--- config.mk ---
export PLATFORM = asap7
export DESIGN_NAME = pyramid_uart_dumper
export DESIGN_NICKNAME = d
export VERILOG_FILES = /design/src/rtl/pyramid_uart_dumper.sv
export SDC_FILE = /design/constraint.sdc
export NUM_CORES = 1
export LEC_CHECK = 0
export BUFFER_PORTS_ARGS = -buffer_cell BUFx4_ASAP7_75t_R
export CORE_MARGIN = 1.5
export CORE_UTILIZATION = 49
export CORNER = WC
export DETAILED_ROUTE_END_ITERATION = 7
export PLACE_DENSITY = 0.78
export SYNTH_ARGS = -nofsm -noshare
export SYNTH_HDL_FRONTEND = slang
export SYNTH_SLANG_ARGS = --single-unit
--- constraint.sdc ---
# times in ps, capacitances in fF
create_clock -name clk_in -period 442 [get_ports clk_in]
set_input_delay 22.1 -clock clk_in [delete_from_list [all_inputs] [get_ports clk_in]]
set_output_delay 22.1 -clock clk_in [all_outputs]
set_load 3 [all_outputs]
--- src/rtl/pyramid_uart_dumper.sv ---
// Streams every Gaussian-pyramid image (octave-major, level-minor, raster order) to a UART byte sink.
// Define PYRAMID_DUMP_HEADER_EN to prefix each image with a {4'hA, octave, level} header byte.
module pyramid_uart_dumper #(
    parameter int TOP_WIDTH    = 64,
    parameter int TOP_HEIGHT   = 64,
    parameter int BIT_DEPTH    = 8,
    parameter int NUM_OCTAVES  = 3,
    parameter int NUM_LEVELS   = 3,
    parameter int BRAM_LATENCY = 2,
    localparam int OCT_W  = (NUM_OCTAVES > 1) ? $clog2(NUM_OCTAVES) : 1,
    localparam int LVL_W  = (NUM_LEVELS > 1) ? $clog2(NUM_LEVELS) : 1,
    localparam int ADDR_W = $clog2(TOP_WIDTH * TOP_HEIGHT)
) (
    input  logic                 clk_in,
    input  logic                 rst_in,
    input  logic                 start_in,
    output logic [OCT_W-1:0]     sel_octave_out,
    output logic [LVL_W-1:0]     sel_level_out,
    output logic [ADDR_W-1:0]    read_addr_out,
    output logic                 read_en_out,
    input  logic [BIT_DEPTH-1:0] pixel_in,
    output logic [BIT_DEPTH-1:0] tx_data_out,
    output logic                 tx_valid_out,
    input  logic                 tx_ready_in,
    output logic                 busy_out,
    output logic                 done_out
);

    localparam logic [ADDR_W:0] TOP_PIX = (ADDR_W + 1)'(TOP_WIDTH * TOP_HEIGHT);
    localparam int LAT_W = (BRAM_LATENCY > 1) ? $clog2(BRAM_LATENCY) : 1;

`ifdef PYRAMID_DUMP_HEADER_EN
    typedef enum logic [2:0] {S_IDLE, S_HDR, S_FETCH, S_WAIT, S_SEND} state_t;

    function automatic logic [BIT_DEPTH-1:0] header_byte(input logic [OCT_W-1:0] oct,
                                                         input logic [LVL_W-1:0] lvl);
        logic [7:0] hdr;
        hdr = {4'hA, 2'(oct), 2'(lvl)};
        return BIT_DEPTH'(hdr);
    endfunction
`else
    typedef enum logic [1:0] {S_IDLE, S_FETCH, S_WAIT, S_SEND} state_t;
`endif

    state_t            state;
    logic [LAT_W-1:0]  wait_cnt;
    logic [ADDR_W:0]   img_pix;
    logic              last_addr;
    logic              last_level;
    logic              last_octave;
    logic [OCT_W-1:0]  next_oct;
    logic [LVL_W-1:0]  next_lvl;

    // Each octave halves both dimensions, so the pixel count drops by 4x per octave.
    always_comb begin
        img_pix     = TOP_PIX >> {sel_octave_out, 1'b0};
        last_addr   = ({1'b0, read_addr_out} == img_pix - (ADDR_W + 1)'(1));
        last_level  = (sel_level_out == LVL_W'(NUM_LEVELS - 1));
        last_octave = (sel_octave_out == OCT_W'(NUM_OCTAVES - 1));
        next_lvl    = last_level ? '0 : sel_level_out + LVL_W'(1);
        next_oct    = last_level ? sel_octave_out + OCT_W'(1) : sel_octave_out;
    end

    always_ff @(posedge clk_in) begin
        if (!rst_in) begin
            state          <= S_IDLE;
            sel_octave_out <= '0;
            sel_level_out  <= '0;
            read_addr_out  <= '0;
            read_en_out    <= 1'b0;
            tx_data_out    <= '0;
            tx_valid_out   <= 1'b0;
            busy_out       <= 1'b0;
            done_out       <= 1'b0;
            wait_cnt       <= '0;
        end else begin
            read_en_out <= 1'b0;
            done_out    <= 1'b0;
            case (state)
                S_IDLE: begin
                    if (start_in) begin
                        busy_out       <= 1'b1;
                        sel_octave_out <= '0;
                        sel_level_out  <= '0;
                        read_addr_out  <= '0;
`ifdef PYRAMID_DUMP_HEADER_EN
                        tx_data_out    <= header_byte('0, '0);
                        tx_valid_out   <= 1'b1;
                        state          <= S_HDR;
`else
                        read_en_out    <= 1'b1;
                        state          <= S_FETCH;
`endif
                    end
                end
`ifdef PYRAMID_DUMP_HEADER_EN
                S_HDR: begin
                    if (tx_ready_in) begin
                        tx_valid_out <= 1'b0;
                        read_en_out  <= 1'b1;
                        state        <= S_FETCH;
                    end
                end
`endif
                S_FETCH: begin
                    wait_cnt <= '0;
                    state    <= S_WAIT;
                end
                S_WAIT: begin
                    if (wait_cnt == LAT_W'(BRAM_LATENCY - 1)) begin
                        tx_data_out  <= pixel_in;
                        tx_valid_out <= 1'b1;
                        state        <= S_SEND;
                    end else begin
                        wait_cnt <= wait_cnt + LAT_W'(1);
                    end
                end
                S_SEND: begin
                    if (tx_ready_in) begin
                        tx_valid_out <= 1'b0;
                        if (!last_addr) begin
                            read_addr_out <= read_addr_out + ADDR_W'(1);
                            read_en_out   <= 1'b1;
                            state         <= S_FETCH;
                        end else if (last_level && last_octave) begin
                            done_out       <= 1'b1;
                            busy_out       <= 1'b0;
                            sel_octave_out <= '0;
                            sel_level_out  <= '0;
                            read_addr_out  <= '0;
                            state          <= S_IDLE;
                        end else begin
                            sel_octave_out <= next_oct;
                            sel_level_out  <= next_lvl;
                            read_addr_out  <= '0;
`ifdef PYRAMID_DUMP_HEADER_EN
                            tx_data_out    <= header_byte(next_oct, next_lvl);
                            tx_valid_out   <= 1'b1;
                            state          <= S_HDR;
`else
                            read_en_out    <= 1'b1;
                            state          <= S_FETCH;
`endif
                        end
                    end
                end
                default: state <= S_IDLE;
            endcase
        end
    end

endmodule
# ---- After elaboration in Yosys (flattened, before gate mapping)
# Index checks and enable logic that the tools add are counted.
dict set report word_totals {
  register_bits 31
  inputBits 12
  out_inout_bits 28
}
dict set report classes {
  add_sub_neg 5
  n_eq_ne 12
  shift 1
  n_mux 37
  reduce_logical 13
}
# op n
set op_table {}
lappend op_table {{$mux W12} 3}
lappend op_table {{$mux W2} 12}
lappend op_table {{$pmux W12 S2} 1}
lappend op_table {{$mux W1} 14}
lappend op_table {{$eq A12 B13 Y1} 1}
lappend op_table {{$shr A13 B3 Y13 const A} 1}
lappend op_table {{$sub A13 B1 Y13 const B} 1}
lappend op_table {{$add A12 B1 Y12 const B} 1}
lappend op_table {{$ne A2 B2 Y1 const B} 5}
lappend op_table {{$reduce_and A5 Y1} 2}
lappend op_table {{$reduce_and A3 Y1} 3}
lappend op_table {{$eq A2 B2 Y1 const B} 4}
lappend op_table {{$pmux W1 S2} 4}
lappend op_table {{$pmux W2 S2} 2}
lappend op_table {{$pmux W2 S4} 1}
lappend op_table {{$reduce_and A4 Y1} 2}
lappend op_table {{$reduce_bool A2 Y1} 3}
lappend op_table {{$add A2 B1 Y2 const B} 2}
lappend op_table {{$ne A3 B3 Y1 const B} 1}
lappend op_table {{$eq A2 B1 Y1 const B} 1}
lappend op_table {{$logic_not A2 Y1} 1}
lappend op_table {{$reduce_and A2 Y1} 1}
lappend op_table {{$add A1 B1 Y1 const B} 1}
lappend op_table {{$logic_and A1 B1 Y1} 1}

# ---- Longest topological paths before layout
# Gate-level depths: netlist of the first run.
dict set report depth {
  depth_word 6
  depth_mapped 9
  ltp_nobuf 6
}

# ---- Least setup slack after synthesis of the first run
# No wires, ideal clock.
dict set report synth_timing {
  path_type {reg-to-reg}
  start {register state[1]}
  end {register read_addr_out[11]}
  setup_ps 29.1
  t_arrival_ps 441.9
  required_ps 412.9
  setup_slack_ps -29.0
  stages_incl_launch_ff 9
  synth_period_minus_slack_ps 471.0
  path_cell_list {DFFHQNx1 -> BUFx6f -> OR2x2 -> OA21x2 -> BUFx6f -> OR5x1 -> OR3x1 -> OAI21x1 -> AND3x2}
}
dict set report synth_via {
  elab_chain_cells 3
}
# element line_no
set synth_lines {}
lappend synth_lines {{start, declared} 45} ;# state_t state;
lappend synth_lines {{start signal, assigned} 66} ;# state <= S_IDLE;
lappend synth_lines {{start signal, assigned} 92} ;# state <= S_FETCH;
lappend synth_lines {{start signal, assigned} 107} ;# state <= S_WAIT;
lappend synth_lines {{$eq A2 B2 Y1 / $logic_not A2 Y1 (equally long branches)} 79} ;# case (state)
lappend synth_lines {{$ne A2 B2 Y1 (no source line) / $reduce_bool A2 Y1 (equally long branches)} -}
lappend synth_lines {{$reduce_and A3 Y1 (no source line)} -}
lappend synth_lines {{end signal, assigned} 122} ;# read_addr_out <= read_addr_out + ADDR_W'(1);
lappend synth_lines {{end, declared} 19} ;# output logic [ADDR_W-1:0] read_addr_out,
# Several ways; a longest one is shown, not always the timed one.
# A chain may end at the register's enable or synchronous reset.

# ---- Final worst setup path of the first run
dict set report layout_timing {
  start {register sel_octave_out[1]}
  end {register sel_octave_out[0]}
}
dict set report layout_via {
  elab_chain_cells 6
}
# element line_no
set layout_lines {}
lappend layout_lines {{start, declared} 17} ;# output logic [OCT_W-1:0] sel_octave_out,
lappend layout_lines {{start signal, assigned} 133} ;# sel_octave_out <= next_oct;
lappend layout_lines {{parallel branches: the longest is 6 deep, another holds $sub A13 B1 Y13} -}
# Parallel ways; which one is timed is not known. The select of a mux whose other input is x is not followed.

==> results of run 1 <==
==> cell type report <==
cell class | instances | share of cell area
Tap cell | 50 | 0.0492
Clock buffer | 8 | 0.0226
Sequential cell | 31 | 0.305
Multi-Input combinational cell | 107 | 0.372
Timing Repair Buffer | 66 | 0.201
Inverter | 33 | 0.0492
==> worst register-to-register path, delay by kind of cell, from the launching register on <==
kind / cells / stage delay [ps]
AOI/OAI and AO/OA: 3 / 125
buffers and inverters: 1 / 44
DFF: 1 / 118
and+or+nand+nor: 3 / 149
==> power by group <==
part | switching, µW | internal, µW | total [µW]
Combinational | 10.3 | 10.2 | 20.9
Clock | 21.4 | 17.1 | 38.5
Sequential | 1.36 | 67.8 | 69.2
Total | 33.1 | 95.1 | 129
==> layer usage <==
layer	vias up	GRT usage	routed length [µm]
M1	727	-	-
M2	899	0.119	172
M3	95	0.103	207
M4	30	0.0189	36
M5	0	0.0281	23
M6	0	0	0
M7	-	0	0
==> per-stage QoR <==
| step | instances | power, µW | TNS, ps | hold WS (ps) |
|---|---|---|---|---|
| global placement | 280 | 92.0 | 0 | 89.7 |
| global route | 295 | 132 | 0 | 0.682 |
| detailed placement | 280 | 92.2 | 0 | 89.9 |
| CTS | 288 | 129 | 0 | 1.47 |
| finish | 295 | 129 | 0 | 5.68 |
| floorplan | 191 | 88.1 | -50.2 | 52.1 |
==> worst paths after layout <==
check                    startpoint                 to  slack [ps]  cells after the start
setup reg to reg  sel_octave_out[1]  sel_octave_out[0]          10                      7
setup / recovery  sel_octave_out[1]  sel_octave_out[0]          10                      7
hold / removal          pixel_in[6]     tx_data_out[6]           6                      2
hold reg to reg            busy_out           busy_out          92                      1
==> layout by cell type (no fill, tap or decap), types with 5 or more instances in the layout <==
cell type and count:
INVx1 32, BUFx2 32, OR3x1 9, NOR2x1 6, OA211x2 12, AND3x1 14
AO21x1 7, BUFx4 39, NAND2x1 19, DFFHQNx1 31, OAI21x1 6, AND2x2 5
==> timing repair <==
action	in CTS	in global routing
endpoints found under the setup margin	0	2
hold endpoints to repair	0	7
hold buffers	0	7
resized for setup	0	2
==> cells by family after synthesis <==
kind of cell               after synthesis
adders and majority gates                1
buffers and inverters                   53
DFF                                     31
AOI/OAI and AO/OA                       34
xor gates and xnor gates                 3
and+or+nand+nor                         69
==> sequential cells by signal (all words and copies together), names as in the netlist <==
| signal | count |
|---|---|
| read_addr_out | 12 |
| state | 2 |
| sel_level_out | 2 |
| sel_octave_out | 2 |
| busy_out | 1 |
| read_en_out | 1 |
| wait_cnt | 1 |
| done_out | 1 |
| tx_valid_out | 1 |
| tx_data_out | 8 |
==> run summary, run 1 <==
top cells by area, synth: DFFHQNx1 (39%), NAND2x1 (7.2%), INVx1 (6.2%)
outcome: completed
WL per Instance: 1.49 µm
Worst path slowest cell: DFFHQNx1
Worst setup EP type: register
VDD IR max: 1.03 mV
Root Driver: BUFx2
Mapped Cells: 191
Final Wtd Congestion: 0.514
type of the worst setup path: register to register
# rows: 25
sequential area share after synthesis: 0.390
number of max-cap violations: 0
Worst-Margin Slew: 210 ps
Slew HR: 0.344
total wire length after detailed routing: 441 µm
detailed router's first-iteration violation count: 12
Yosys reg bits: 31
Longest Clk Path Bufs: 2
Synth Area per Inst: 0.121 µm²
Final HPWL DP: 339 µm
Core Area: 46.3 µm²
Max stage delay on crit path: 118 ps
# Post-CTS Setup Buffers: 0
Cell Chain, Critical Path: NOR2x1 > OR3x1 > AO22x1 > OR3x2 > BUFx3 > AO21x1 > OA211x2
CTS tree: built
Worst Path Buf+Inv: 1
CTS buffer count: 5
Static Leakage: 0.448 µW
Yosys warnings: 1
multi-input logic area: 11.0 µm²
post-layout util: 0.640
Routed Antenna Nets: 0
fin crit share: 0.978
clock skew: 6.90 ps
share of cells above drive strength 1: 0.420
Die W: 9.87 µm
worst min-delay path category: primary input to register
Tmin final: 432 ps
Final Hold Vio Count: 0
post-place instance area: 28.4 µm²
Post-Syn Area: 23.2 µm²
ys async rst share: 0
nets@finish: 256
vias in the first global route: 1616
dominant synthesized flop cell: DFFHQNx1
clk slew on worst S/H paths: 46 ps
commonest cells in the netlist: INVx1 (33), DFFHQNx1 (31), NAND2x1 (19)
gr ovfl total: 0
die area: 97.5 µm²
Compound-Gate Fraction of Synth Area: 0.170
share of the synthesized area in the top cell type: 0.390
Antenna diodes: 0
Crit path required time: 519 ps
largest family of logic cells by synthesized area: simple AND/OR/NAND/NOR gates
number of distinct library cells after synthesis: 29
FF/Latch Area: 9.04 µm²
Critical Path AT: 509 ps
first-pass GRT wire length: 707 µm
Boundary Pins: 40
pre-CTS setup slack: 4.59 ps
Final WS setup: 9.87 ps
Worst-Skew Late Latency: 74 ps
DR vias: 1751
CP Max Fanout: 7
DRC violations left: 0
gr usage total: 0.0550
CP Launch Type: register
fin area: 29.6 µm²
largest net degree at the start of global routing: 24
simple-gate share of the synthesized area: 0.278
count leader, synth: INVx1
Starting Density: 0.500
Filler Cell Count: 268
I/O Buffers: 39
area leader, netlist: DFFHQNx1
Cell Pwr Density: 4340 mW/mm²
XOR/XNOR Fraction of Synth Area: 0.0214
DR vias/cell: 5.94
setup violators final: 0
fmax: 2310 MHz
Area growth syn-to-layout: 27.9%
final slew viol count: 0
CTS Sinks: 31
Syn Nets: 203
Initial DRT Pass Iterations: 2
RSZ-0062 raised after global routing: false
adder-cell area share of the yosys netlist: 0.00567
critical path's top delay family: simple AND/OR/NAND/NOR gates
Die Y: 9.87 µm
H-tree lvl count: 2
(Power assumes the default switching activity.)
==> inputs of run 2 (changes only) <==
- CAP_MARGIN: default -> 20
- PLACE_DENSITY: 0.78 -> 0.76
==> run 2 against run 1 <==
Effect of this change: worst hold slack got worse by 2.4 ps; clock skew rose by 0.59 ps; total power rose by 4.1%; combinational power rose by 3%; sequential cell count did not move; critical path depth did not move; count of clock-buffer cells in the layout fell by 1; register-to-register slack got worse by 2 ps; cell area rose by 2.1%; via count rose by 0.80%; die area did not move; sequential share of layout area fell by 0.62 points; critical endpoint unchanged; largest power group unchanged.
==> run summary, run 2 (synthesis gave the netlist of run 1 again) <==
gr usage total: 0.0583 (+0.00327)
Routed Antenna Nets: 0 (unchanged)
DRC violations left: 0 (unchanged)
CTS buffer count: 5 (unchanged)
fmax: 2300 MHz (-0.42%)
most frequent cells in the layout: BUFx4 (39), BUFx2 (36), INVx1 (32), DFFHQNx1 (31), NAND2x1 (19)
Worst-Margin Slew: 92.9 ps (-117 ps)
CTS Hold Bufs: 7 (+7)
flop2flop setup slack: 8 ps (-2 ps)
Final HPWL DP: 343 µm (+1.3%)
clock skew: 7.49 ps (+0.593 ps)
reg-to-reg critical path startpoint: sel_octave_out[1]
Die Y: 9.87 µm (unchanged)
# Post-CTS Setup Buffers: 0 (unchanged)
Cell Pwr Density: 4430 mW/mm² (+2.0%)
DR vias: 1765 (+0.80%)
Boundary Pins: 40 (unchanged)
FF/Latch Area: 9.04 µm² (unchanged)
gr ovfl total: 0 (unchanged)
die area: 97.5 µm² (unchanged)
worst min-delay path category: primary input to register
Core Area: 46.3 µm² (unchanged)
Reg2Reg Depth: 7 (unchanged)
Final WS setup: 8.03 ps (-1.83 ps)
type of the worst setup path: register to register
Slew HR: 0.710 (+0.366)
Tmin final: 434 ps (+1.83 ps)
M3 wire length: 212 µm (+2.4%)
hold depth: 2 (unchanged)
vias in the first global route: 1617 (+0.062%)
Static Leakage: 0.461 µW (+2.9%)
Longest Clk Path Bufs: 2 (unchanged)
crit path from: sel_octave_out[1]
H-tree lvl count: 2 (unchanged)
RSZ-0062 raised after global routing: false
Worst-Skew Late Latency: 76 ps (+2 ps)
WL per Instance: 1.49 µm (-0.32%)
share of cells above drive strength 1: 0.433 (+0.0121)
outcome: completed
CTS tree: built
total wire length after detailed routing: 450 µm (+2.0%)
detailed router's first-iteration violation count: 44 (+32)
number of max-cap violations: 0 (unchanged)
register bank with the most flops: read_addr_out
Filler Cell Count: 257 (-4.1%)
clk slew on worst S/H paths: 47 ps (+2 ps)
post-CTS resize count: 0 (unchanged)
pre-CTS setup slack: 20.8 ps (+16.2 ps)
Antenna diodes: 0 (unchanged)
most common cell after layout, fill and taps aside: BUFx4
Hold EP: read_addr_out[10]
DR vias/cell: 5.84 (-1.5%)
R2R Path End: sel_octave_out[0]
Root Driver: BUFx2
CP Max Fanout: 6 (-1)
wire length on M2: 178 µm (+3.5%)
fin crit share: 0.982 (+0.00415)
Crit path required time: 516 ps (-3 ps)
first-pass GRT wire length: 737 µm (+4.2%)
Starting Density: 0.500 (unchanged)
post-layout util: 0.653 (+0.0132)
Worst setup EP type: register
I/O Buffers: 39 (unchanged)
# rows: 25 (unchanged)
Die W: 9.87 µm (unchanged)
setup violators final: 0 (unchanged)
Largest regs: read_addr_out (12), tx_data_out (8)
Area growth syn-to-layout: 30.5%
CTS Sinks: 31 (unchanged)
Initial DRT Pass Iterations: 2 (unchanged)
nets@finish: 263 (+2.7%)
routed wl M4: 30 µm (-17%)
multi-input logic area: 11.0 µm² (-0.13%)
Critical Path AT: 508 ps (about the same)
Final Wtd Congestion: 0.530 (+3.2%)
largest net degree at the start of global routing: 24 (unchanged)
final total power: 134 µW (+4.1%)
Final Hold Vio Count: 0 (unchanged)
max reg flops: 12 (unchanged)
VDD IR max: 1.59 mV (+55%)
min-delay src: rst_in
CP Launch Type: register
final slew viol count: 0 (unchanged)
==> run 2: cell count changes in the layout (fill, tap and decap cells not counted) <==
| cell | delta |
|---|---|
| OR3x1 | +1 |
| BUFx10 | +1 |
| BUFx4f | -1 |
| INVx3 | +1 |
| BUFx2 | +4 |
| BUFx3 | +2 |
| OR3x2 | -1 |
==> run 2: per-stage QoR <==
step	instance area, µm²	setup TNS (ps)	std cells	hold slack (ps)
floorplan	23.2	-50.2	191	52.1
global placement	28.8	0	285	89.9
detailed placement	28.8	0	285	90.0
CTS	30.1	0	300	0.00196
global route	30.2	0	302	1.52
finish	30.2	0	302	3.25
==> run 2: cell type report <==
| type | count | area share |
|---|---|---|
| flip-flops and latches | 31 | 0.299 |
| clock buffers | 7 | 0.0227 |
| multi-input cells | 107 | 0.364 |
| clock inverters | 1 | 0.00241 |
| well taps | 50 | 0.0482 |
| inverters | 33 | 0.0482 |
| repair buffers | 73 | 0.215 |
==> run 2: power by group <==
part | internal, µW | leakage, µW | total, µW | switching, µW
sequential | 67.8 | 0.0792 | 69.2 | 1.38
clock | 20.4 | 0.0119 | 43.2 | 22.8
combinational | 10.7 | 0.370 | 21.6 | 10.5
total | 98.9 | 0.461 | 134 | 34.6
==> run 2: critical path, cell delays in order, from the launching register on <==
cell	delay (ps)
DFFHQNx1	119
NOR2x1	33
OR3x1	47
AO22x1	40
OR3x1	59
BUFx2	48
AO21x1	38
OA211x2	49
==> run 2: worst max-delay path by stage <==
stage | endpoint | slack (ps) | cells past startpoint
after floorplan | read_addr_out[11] | -28 | 8
after global placement | sel_octave_out[0] | 25 | 7
after detailed placement | sel_octave_out[0] | 21 | 7
after CTS | read_addr_out[11] | 15 | 6
after global routing | read_addr_out[11] | 3 | 6
final | sel_octave_out[0] | 8 | 7
==> run 2: layer usage <==
metal	global-route usage	up-vias	share of wire
M1	-	740	-
M3	0.110	85	0.47
M6	0	0	0
M2	0.126	909	0.40
M7	0	-	0
M4	0.0189	31	0.067
M5	0.0306	0	0.064
==> inputs of run 3 (changes only) <==
- CORE_UTILIZATION: 49 -> 55
- PLACE_DENSITY: 0.76 -> 0.8
- clock period: 442 -> 511 ps (I/O delays scaled with it)
==> run 3 against run 2 <==
Effect of this change: cell area decreased by 6.4%; sequential power decreased by 13%; die area decreased by 7.6%; non-clock buffer count decreased by 23; worst hold slack improved by 4.4 ps.
==> run summary, run 3 (synthesis gave the netlist of run 1 again) <==
outcome: completed
share of cells above drive strength 1: 0.368 (-0.0641)
final total power: 113 µW (-15%)
Antenna diodes: 0 (unchanged)
RSZ-0062 raised after global routing: false
Static Leakage: 0.421 µW (-8.7%)
fin area: 28.3 µm² (-6.4%)
Tmin final: 468 ps (+34.1 ps)
most common cell after layout, fill and taps aside: BUFx4
min-delay src: rst_in
Die Y: 9.49 µm (-3.9%)
CTS Sinks: 31 (unchanged)
reg-to-reg critical path startpoint: state[1]
fin crit share: 0.916 (-0.0658)
Worst-Skew Late Latency: 74 ps (about the same)
Worst Path Buf+Inv: 0 (-1)
clk slew on worst S/H paths: 44 ps (-4 ps)
Starting Density: 0.580 (+0.0800)
I/O Buffers: 39 (unchanged)
VDD IR max: 1.59 mV (-0.15%)
nets@finish: 240 (-8.7%)
M3 wire length: 219 µm (+3.3%)
CP Launch Type: register
Max stage delay on crit path: 119 ps (about the same)
Slew HR: 0.337 (-0.373)
Final Hold Vio Count: 0 (unchanged)
register bank with the most flops: read_addr_out
vias in the first global route: 1626 (+0.56%)
Longest Clk Path Bufs: 2 (unchanged)
CTS tree: built
Cell Chain, Critical Path: OR2x2 > OA21x2 > OR5x1 > OR3x1 > OAI21x1 > AND3x2
Worst setup EP type: register
setup violators final: 0 (unchanged)
detailed router's first-iteration violation count: 76 (+73%)
Filler Cell Count: 211 (-18%)
Core Area: 39.9 µm² (-14%)
post-layout util: 0.709 (+0.0563)
gr usage total: 0.0656 (+0.00734)
total wire length after detailed routing: 455 µm (+1.1%)
DRC violations left: 0 (unchanged)
Hold EP: read_addr_out[8]
Initial DRT Pass Iterations: 4 (+2)
Boundary Pins: 40 (unchanged)
gr ovfl total: 0 (unchanged)
CP Max Fanout: 6 (unchanged)
Worst-Margin Slew: 212 ps (+119 ps)
routed wl M4: 46 µm (+53%)
Cell Pwr Density: 4010 mW/mm² (-9.6%)
final slew viol count: 0 (unchanged)
first-pass GRT wire length: 758 µm (+2.8%)
critical path's top delay family: simple AND/OR/NAND/NOR gates
max reg flops: 12 (unchanged)
worst min-delay path category: primary input to register
Routed Antenna Nets: 0 (unchanged)
CTS buffer count: 5 (unchanged)
DR vias: 1730 (-2.0%)
WL per Instance: 1.66 µm (+11%)
number of max-cap violations: 0 (unchanged)
fmax: 2140 MHz (-7.3%)
clock skew: 5.58 ps (-1.91 ps)
# rows: 23 (-8.0%)
Reg2Reg Depth: 6 (-1)
Crit path required time: 566 ps (+50 ps)
R2R Path End: read_addr_out[11]
crit path from: state[1]
die area: 90.0 µm² (-7.6%)
H-tree lvl count: 2 (unchanged)
Die W: 9.49 µm (-3.9%)
hold depth: 2 (unchanged)
wire length on M2: 173 µm (-2.8%)
type of the worst setup path: register to register
Area growth syn-to-layout: 22.2%
Final HPWL DP: 348 µm (+1.5%)
DR vias/cell: 6.31 (+8.0%)
Largest regs: read_addr_out (12), tx_data_out (8)
post-place instance area: 27.0 µm² (-6.2%)
most frequent cells in the layout: BUFx4 (39), INVx1 (33), DFFHQNx1 (31), NAND2x1 (19), BUFx2 (16)
Root Driver: BUFx2
setup TNS: 0 ps (unchanged)
Worst path slowest cell: DFFHQNx1
Critical Path AT: 523 ps (+15 ps)
largest net degree at the start of global routing: 24 (unchanged)
Final Wtd Congestion: 0.495 (-6.7%)
flop2flop setup slack: 43 ps (+35 ps)
[run 3: cell types whose count changed in the layout (fill, tap and decap cells not counted)]
cell   delta
INVx3     -1
INVx1     +1
INVx2     -1
BUFx3     -3
BUFx2    -20
[run 3: cell type report]
cell class                 instances  area, µm²  share of cell area
sequential                        31       9.04               0.319
tap                               46       1.34              0.0474
multi-input combinational        107       11.0               0.389
inverter                          33       1.44              0.0510
timing repair buffer              50       4.78               0.169
clock buffer                       7      0.685              0.0242
[run 3: timing repair]
| item | in CTS | in global routing |
|---|---|---|
| gates resized for setup | 0 | 0 |
| hold buffers | 0 | 8 |
| endpoints found under the setup margin | 0 | 0 |
| setup buffers | 0 | 0 |
| endpoints found under the hold margin | 0 | 8 |
[run 3: metal layers]
layer,up-vias,track usage,share of wire
M1,694,-,-
M2,909,0.133,0.38
M3,100,0.135,0.48
M4,27,0.0301,0.10
M5,0,0.0199,0.035
M6,0,0,0
M7,-,0,0
[run 3: power by group]
group	switching [µW]	internal, µW	total, µW
registers	1.61	58.7	60.3
logic	8.62	8.70	17.6
clock network	18.4	17.0	35.4
[run 3: how the worst max path moves through the flow]
stage / depth (start not counted) / slack (ps) / endpoint
after floorplan: 8 / 40 / read_addr_out[11]
after global placement: 6 / 59 / read_addr_out[11]
after detailed placement: 6 / 51 / read_addr_out[11]
after CTS: 6 / 47 / read_addr_out[11]
after global routing: 6 / 35 / read_addr_out[11]
final: 6 / 43 / read_addr_out[11]
[run 3: per-stage QoR]
step | worst slack, ps | std cells | hold slack (ps)
after floorplan | 40.0 | 191 | 55.6
after CTS | 47.0 | 266 | 4.40
after global placement | 59.2 | 259 | 90.5
after detailed placement | 50.6 | 259 | 90.6
final | 42.9 | 274 | 7.61
after global routing | 34.9 | 274 | 3.18
